$ cat src/rtl/soc_system_pio_pkg.sv
// soc_system_pio_pkg: shared constants for the debounced input PIO
// Provides the register offsets, edge-mode encodings and the EDGE_MODE reset pattern.
package soc_system_pio_pkg;
    localparam logic [2:0] ADDR_DATA         = 3'd0;
    localparam logic [2:0] ADDR_RAW          = 3'd1;
    localparam logic [2:0] ADDR_IRQ_MASK     = 3'd2;
    localparam logic [2:0] ADDR_EDGE_CAPTURE = 3'd3;
    localparam logic [2:0] ADDR_EDGE_MODE    = 3'd4;
    localparam logic [2:0] ADDR_DEBOUNCE_EN  = 3'd5;
    typedef enum logic [1:0] {
        EDGE_NONE = 2'b00,
        EDGE_RISE = 2'b01,
        EDGE_FALL = 2'b10,
        EDGE_BOTH = 2'b11
    } edge_mode_e;
    // every channel falling-edge: the keys are active-low
    localparam logic [31:0] EDGE_MODE_RST = 32'hAAAA_AAAA;
endpackage

$ cat src/rtl/soc_system_pio_debounce.sv
// soc_system_pio_debounce: one input channel (synchronizer, debounce counter, edge detect)
// Ports: clk, reset_n (async active-low), din (async input), en (debounce enable),
//        sync (synchronised raw), stable (debounced), rise/fall (one-cycle edge flags).
module soc_system_pio_debounce #(
    parameter int DEBOUNCE_CYCLES = 50000,
    parameter int SYNC_STAGES     = 2
) (
    input  logic clk,
    input  logic reset_n,
    input  logic din,
    input  logic en,
    output logic sync,
    output logic stable,
    output logic rise,
    output logic fall
);
    localparam int CW = $clog2(DEBOUNCE_CYCLES + 1);
    logic [SYNC_STAGES-1:0] sr;
    logic [CW-1:0] cnt;
    logic prev;
    always_ff @(posedge clk or negedge reset_n) begin
        if (!reset_n) begin
            sr     <= '0;
            cnt    <= '0;
            stable <= 1'b0;
            prev   <= 1'b0;
        end else begin
            sr   <= {sr[SYNC_STAGES-2:0], din};
            prev <= stable;
            if (!en) begin
                stable <= sync;
                cnt    <= '0;
            end else if (sync == stable) begin
                cnt <= '0;
            end else if (cnt == CW'(DEBOUNCE_CYCLES - 1)) begin
                stable <= sync;
                cnt    <= '0;
            end else begin
                cnt <= cnt + CW'(1);
            end
        end
    end
    assign sync = sr[SYNC_STAGES-1];
    assign rise = stable & ~prev;
    assign fall = ~stable & prev;
endmodule

$ cat src/rtl/soc_system_debounced_pio.sv
// soc_system_debounced_pio: Avalon-MM input PIO with debounce, edge capture and irq
// Ports: clk, reset_n (async active-low), address/chipselect/write_n/writedata (slave write),
//        in_port (async inputs), readdata (registered, latency 1), irq (level).
module soc_system_debounced_pio
    import soc_system_pio_pkg::*;
#(
    parameter int WIDTH           = 4,
    parameter int DEBOUNCE_CYCLES = 50000,
    parameter int SYNC_STAGES     = 2
) (
    input  logic             clk,
    input  logic             reset_n,
    input  logic [2:0]       address,
    input  logic             chipselect,
    input  logic             write_n,
    input  logic [31:0]      writedata,
    input  logic [WIDTH-1:0] in_port,
    output logic [31:0]      readdata,
    output logic             irq
);
    logic [WIDTH-1:0] sync, stable, rise, fall, cap_set;
    logic [WIDTH-1:0] irq_mask, edge_cap, debounce_en;
    logic [2*WIDTH-1:0] edge_mode;
    logic [31:0] rd_next;
    logic we;
    logic unused_wd;
    assign we = chipselect && !write_n;
    assign unused_wd = ^writedata;
    for (genvar i = 0; i < WIDTH; i++) begin : g_ch
        soc_system_pio_debounce #(
            .DEBOUNCE_CYCLES(DEBOUNCE_CYCLES),
            .SYNC_STAGES(SYNC_STAGES)
        ) u_deb (
            .clk(clk),
            .reset_n(reset_n),
            .din(in_port[i]),
            .en(debounce_en[i]),
            .sync(sync[i]),
            .stable(stable[i]),
            .rise(rise[i]),
            .fall(fall[i])
        );
        assign cap_set[i] = (rise[i] && (edge_mode[2*i+:2] inside {EDGE_RISE, EDGE_BOTH})) ||
                            (fall[i] && (edge_mode[2*i+:2] inside {EDGE_FALL, EDGE_BOTH}));
    end
    always_comb begin
        rd_next = address == ADDR_DATA         ? 32'(stable)      :
                  address == ADDR_RAW          ? 32'(sync)        :
                  address == ADDR_IRQ_MASK     ? 32'(irq_mask)    :
                  address == ADDR_EDGE_CAPTURE ? 32'(edge_cap)    :
                  address == ADDR_EDGE_MODE    ? 32'(edge_mode)   :
                  address == ADDR_DEBOUNCE_EN  ? 32'(debounce_en) : 32'd0;
    end
    always_ff @(posedge clk or negedge reset_n) begin
        if (!reset_n) begin
            irq_mask    <= '0;
            edge_cap    <= '0;
            edge_mode   <= EDGE_MODE_RST[2*WIDTH-1:0];
            debounce_en <= '1;
            readdata    <= '0;
        end else begin
            if (we && address == ADDR_IRQ_MASK)    irq_mask    <= writedata[WIDTH-1:0];
            if (we && address == ADDR_EDGE_MODE)   edge_mode   <= writedata[2*WIDTH-1:0];
            if (we && address == ADDR_DEBOUNCE_EN) debounce_en <= writedata[WIDTH-1:0];
            // a new edge is OR-ed in after the clear, so a coinciding set is never lost
            edge_cap <= (edge_cap & ~((we && address == ADDR_EDGE_CAPTURE) ? writedata[WIDTH-1:0] : '0)) | cap_set;
            readdata <= rd_next;
        end
    end
    assign irq = |(edge_cap & irq_mask);
endmodule

$ cat config.mk
export PLATFORM = asap7
export DESIGN_NAME = soc_system_debounced_pio
export DESIGN_NICKNAME = d
export VERILOG_FILES = /design/src/rtl/soc_system_pio_pkg.sv /design/src/rtl/soc_system_pio_debounce.sv /design/src/rtl/soc_system_debounced_pio.sv
export SDC_FILE = /design/constraint.sdc
export NUM_CORES = 1
export LEC_CHECK = 0
export CORE_ASPECT_RATIO = 1.1
export CORE_MARGIN = 0.5
export CORE_UTILIZATION = 50
export CORNER = WC
export DETAILED_ROUTE_END_ITERATION = 6
export DONT_BUFFER_PORTS = 1
export PLACE_DENSITY_LB_ADDON = 0.2
export SYNTH_ARGS = -nofsm -noshare
export SYNTH_HDL_FRONTEND = slang
export SYNTH_SLANG_ARGS = --single-unit
$ cat constraint.sdc
# times in ps, capacitances in fF
create_clock -name clk -period 730 [get_ports clk]
set_input_delay 36.5 -clock clk [delete_from_list [all_inputs] [get_ports clk]]
set_output_delay 36.5 -clock clk [all_outputs]
set_load 1 [all_outputs]
Word level (Yosys, flattened, before mapping)

Cells that the tools add are included.
W data, S select, Z words.

Flip-flop bits (word level): 108
Bits of input ports: 43
Word-level logic and storage cells: 141
Output and inout port bits: 33

Reductions and logical operators: 32
Add/subtract/negate cells: 4
Muxes and demuxes: 31
Equal/unequal tests: 33
Bitwise gates (word level): 20

Operators with widths:

| kind                    | number |
|---|---|
| $mux W16                | 12 |
| $add A16 B1 Y16 const B | 4 |
| $eq A16 B16 Y1 const B  | 4 |
| $mux W8                 | 5 |
| $eq A2 B2 Y1 const B    | 8 |
| $reduce_bool A2 Y1      | 8 |
| $logic_and A1 B1 Y1     | 13 |
| $mux W1                 | 12 |
| $and A1 B1 Y1           | 8 |
| $and A4 B4 Y4           | 2 |
| $eq A2 B1 Y1 const B    | 4 |
| $mux W4                 | 2 |
| $ne A2 B1 Y1 const B    | 4 |
| $ne A2 B2 Y1 const B    | 4 |
| $not A1 Y1              | 8 |
| $reduce_and A2 Y1       | 4 |
| $eq A3 B2 Y1 const B    | 2 |
| $eq A3 B3 Y1 const B    | 2 |
| $eq A1 B1 Y1            | 4 |
| $logic_or A1 B1 Y1      | 4 |
| $not A4 Y4              | 1 |
| $or A4 B4 Y4            | 1 |
| $reduce_or A4 Y1        | 1 |
| $eq A3 B1 Y1 const B    | 1 |
| 2 further kinds         | 2 |

Depth between registers and ports, before layout

Depth in word-level cells: 7
Mapped depth: 8
Depth with buffers taken out: 5

Modules after synthesis

From an unflattened synthesis, not the netlist that was laid out.

Cells, all modules: 534
Area, all modules: 80.992 sq um

By module, submodules not included:

| module                                       | area an instance (sq um) | cells an instance | sequential area each (sq um) | instances |
|---|---|---|---|---|
| soc_system_pio_debounce at g_ch[1].u_deb ... | 14.332                   | 89                | 7.582                        | 3 |
| soc_system_debounced_pio                     | 23.255                   | 176               | 10.614                       | 1 |
| soc_system_pio_debounce at g_ch[0].u_deb     | 14.740                   | 91                | 7.582                        | 1 |

Worst setup path after synthesis

OpenSTA, ideal clock, no wires.

Path type: register to register
Start point: register g_ch[0].u_deb.cnt[0]
End point: register g_ch[0].u_deb.cnt[15]
Buffers on the path: 0
Arrival time: 454.2 ps
Library setup time: 33.9 ps
Required time: 696.1 ps
Setup slack: 241.8 ps
Clock period less this slack: 488.2 ps
Cell stages (with the launch flop): 6
Path through: DFFASRHQNx1 OR5x1 OR5x1 OR4x1 XOR2x2 AND2x2

Word-level cells in the longest chain between the ends: 4
Elaborated cells between the ends (all ways): 5
Those cells by class: add/sub: 1; eq/ne: 1; mux: 3

Ends and longest elaborated chain:

| item                                              | line                                                         | source |
|---|---|---|
| start: declaration                                | soc_system_pio_debounce.sv:19                                | `logic [CW-1:0] cnt;` |
| start signal: assignment                          | soc_system_pio_debounce.sv:39                                | `cnt <= cnt + CW'(1);` |
| $add A16 B1 Y16 or $eq A16 B16 Y1 (tied branches) | soc_system_pio_debounce.sv:39, soc_system_pio_debounce.sv:35 |  |
| $mux W16 (*)                                      | soc_system_pio_debounce.sv:35                                | `end else if (cnt == CW'(DEBOUNCE_CYCLES - 1)) begin` |
| $mux W16 (*)                                      | soc_system_pio_debounce.sv:33                                | `end else if (sync == stable) begin` |
| $mux W16 (*)                                      | soc_system_pio_debounce.sv:30                                | `if (!en) begin` |

Mark *: on every way between the ends. The rest lies on a longest branch, timed or not.
A chain may end at the register's enable or synchronous reset.

Worst setup path in the final report

Same ends and word-level chain as after synthesis.

==> qor.tcl <==
set qor(grt_remaining_overflow) 0
set qor(nets) 695
set qor(finalWirelength_microns) 1270
set qor(timing.critical_path.required_ps) 800
set qor(timing.setup.critical_path_class) {flip-flop to flip-flop}
set qor(yosys_register_bits) 108
set qor(synth-simple-area-share) 0.285
set qor(switching_portion_of_total_power) 0.325
set qor(finalHoldViolations) 10
set qor(worst_r2r_start) {g_ch[0].u_deb.cnt[0]}
set qor(yosysTopAreaCellShare) 0.539
set qor(global_route.usage.total) 0.0908
set qor(tritoncts_num_sinks) 108
set qor(die_h_microns) 13.9
set qor(worst_slew_pin_slew_ps) 289
set qor(vias) 4937
set qor(tritoncts) {done}
set qor(ctsLongestPathBuffers) 2
set qor(clock_power_share) 0.276
set qor(synth.cell_area_sq_um) 76.0
set qor(utilization_of_the_core_after_routing) 0.594
set qor(synthDistinctLibCells) 33
set qor(synth_cells) 490
set qor(cts_max_level) 3
set qor(grt_start_max_net_pins) 89
set qor(whs_ps) -3.40
set qor(pwr_density_cell_mw_per_mm2) 3230
set qor(crit_path_max_fanout) 6
set qor(detail_route.wl_per_cell_microns) 1.70
set qor(dr_wl_m3_microns) 644
set qor(adder_and_majority_gate_portion_of_the_synthesized_area) 0
set qor(firstDrtPassIters) 3
set qor(report.final.setup_viol) 0
set qor(post_synth_main_area_contributors) {DFFASRHQNx1 54%, NAND2x1 7.3%, AND3x1 5.5%}
set qor(power_mw) 0.284
set qor(synth_sequential_area_ratio) 0.539
set qor(synthDominantAreaCellType) {DFFASRHQNx1}
set qor(drc) 0
set qor(area.growth.synth_to_final_pct) 15.7
set qor(antennaDiodeCount) 0
set qor(cellLeakagePower_nw) 770
set qor(maxSlewHeadroom) 0.0982
set qor(clk_latency_ps) 97
set qor(endpoint_type_of_the_worst_setup_path) {flip-flop}
set qor(initial_utilization) 0.513
set qor(initialDrtViolationCount) 107
set qor(layout_worst_path_cycle_share) 0.707
set qor(io_buffer_count) 0
set qor(run_status) {finished, violations left}
set qor(avgSynthCellArea_sq_um) 0.155
set qor(seq_power_share) 0.486
set qor(horizontal_extent_of_the_die_microns) 12.8
set qor(combinational_group_share_of_total_power) 0.238
set qor(clock-root-buffer) {BUFx4}
set qor(post_route_setup_tns_ps) 0
set qor(row_count) 47
set qor(critical_path.startpoint) {g_ch[0].u_deb.cnt[0]}
set qor(post_route_cells_drive_above_1_share) 0.238
set qor(fp.dieArea_sq_um) 178
set qor(report.final.slew_viol_count) 0
set qor(timing.hold.worst.class) {primary input to asynchronous set/reset pin}
set qor(yosys.area_share.xor_xnor) 0.0363
set qor(place_inst) 678
set qor(skew_ps) 6.67
set qor(m2Wirelength_microns) 486
set qor(cp.arrival_ps) 586
set qor(via_per_inst) 6.58
set qor(drtAntennaViolNets) 0
set qor(post-dp-hpwl_microns) 846
set qor(synth_warnings) 1
set qor(finalWorstPathRequiredPeriod_ps) 516
set qor(max-vdd-ir-drop_v) 0.00115
set qor(timing.fmax_mhz) 1940
set qor(numCtsBuffers) 9
set qor(cts.reportedPaths.clkPinSlew_ps) 42
set qor(critical_path.startpoint_type) {flip-flop}
set qor(failing_checks) {negative hold slack}
set qor(power.switching_mw) 0.0924
set qor(pin_count) 76
set qor(core_area_sq_um) 148
set qor(grt_setup_unrepaired) {no}
set qor(first_global_vias) 4623
set qor(final_cell_count_no_fill) 750
set qor(drv.max_cap_violation_count) 0
set qor(power_internal_mw) 0.191
set qor(combinational_family_with_the_most_area_after_synthesis) {simple AND/OR/NAND/NOR gates}
set qor(m4WireLength_microns) 97
set qor(layout.filler_cells) 815
set qor(synth_compound_area_frac) 0.0846
set qor(grt_pass1_wl_microns) 2100
set qor(routabilityCongestion) 0.531
-- layer usage --
layer  GRT usage  share of wire  vias up
M5        0.0350          0.035        0
M4        0.0232          0.076       47
M7             0              0        -
M1             -              -     1836
M2         0.211           0.38     2811
M6             0              0        0
M3         0.179           0.51      243
-- cell usage after synthesis --
library cell and number:
DFFASRHQNx1 108, NAND2x1 63, AND3x1 48, OR3x1 37, BUFx2 34, INVx1 34
AND2x2 22, OA21x2 21, OR4x1 15, OAI21x1 14, NOR2x1 13, OR2x2 11
AO21x1 9, XOR2x2 9, AND5x1 6, XNOR2x2 6, AND4x1 5, OR5x1 5
OA211x2 4, NOR3x1 3, OA22x2 3, OR4x2 3, AO221x1 2, AOI21x1 2
BUFx3 2, OAI22x1 2, OR5x2 2, XNOR2x1 2, AND2x4 1, OA33x2 1
OR2x4 1, TIEHIx1 1, TIELOx1 1
-- layout make-up --
| type | count | area, sq um | area share |
|---|---|---|---|
| Tap cell | 94 | 2.74 | 0.0312 |
| Inverter | 34 | 1.49 | 0.0169 |
| Tie cell | 132 | 5.77 | 0.0657 |
| Multi-Input combinational cell | 310 | 30.8 | 0.351 |
| Clock buffer | 15 | 1.90 | 0.0216 |
| Sequential cell | 108 | 40.9 | 0.466 |
| Timing Repair Buffer | 57 | 4.26 | 0.0484 |
-- stage by stage --
step,setup slack [ps],cell area [sq um]
after global routing,203,87.9
after floorplan,242,81.7
after CTS,215,87.7
final,214,87.9
after global placement,224,81.8
after detailed placement,221,81.8
-- kinds of logic after synthesis --
| family | count (synthesis) |
|---|---|
| and+or+nand+nor | 235 |
| buffers and inverters | 70 |
| DFF | 108 |
| xor gates and xnor gates | 17 |
| AOI/OAI and AO/OA | 58 |
| other | 2 |
-- power by group through the flow --
stage          Sequential (mW)  Combinational (mW)  Clock [mW]
2_1_floorplan            0.138              0.0571           0
3_3_place_gp             0.140              0.0564           0
6_report                 0.138              0.0674      0.0784
5_1_grt                  0.139              0.0714      0.0836
3_5_place_dp             0.141              0.0573           0
4_1_cts                  0.138              0.0670      0.0797
-- path summary, 6_finish.rpt --
check	end	slack [ps]	cells past startpoint
worst max register to register	g_ch[0].u_deb.cnt[15]	214	5
worst min register to register	g_ch[0].u_deb.sr[1]	65	1
max in group asynchronous	edge_mode[5]	572	3
worst max-delay path	g_ch[0].u_deb.cnt[15]	214	5
worst min-delay path	g_ch[0].u_deb.sr[1]	-3	3
min in group clk	readdata[1]	6	3
-- state kept, by name, indices dropped and copies added, names as in the netlist --
signal,flops
g_ch.u_deb.cnt,64
edge_mode,8
irq_mask,4
g_ch.u_deb.stable,4
g_ch.u_deb.prev,4
edge_cap,4
debounce_en,4
readdata,8
g_ch.u_deb.sr,8
-- cell usage in the layout (no fill, tap or decap), types with 11 or more instances in the layout --
cell	count
NAND2x1	63
INVx1	34
AND2x2	22
NOR2x1	13
TIELOx1	24
OAI21x1	14
OR2x2	11
OR4x1	15
OR3x1	37
AND3x1	48
BUFx2	57
OA21x2	21
TIEHIx1	108
DFFASRHQNx1	108
-- critical path, stage by stage (launching register included) --
cell and delay [ps]:
DFFASRHQNx1 127, OR5x1 103, OR5x1 102, OR4x1 73
XOR2x2 54, AND2x2 28
-- timing repair --
action	CTS	global route
setup endpoints to repair	0	0
hold buffers	54	3
setup buffers	0	0
endpoints found under the hold margin	140	5
(Power assumes the default switching activity.)
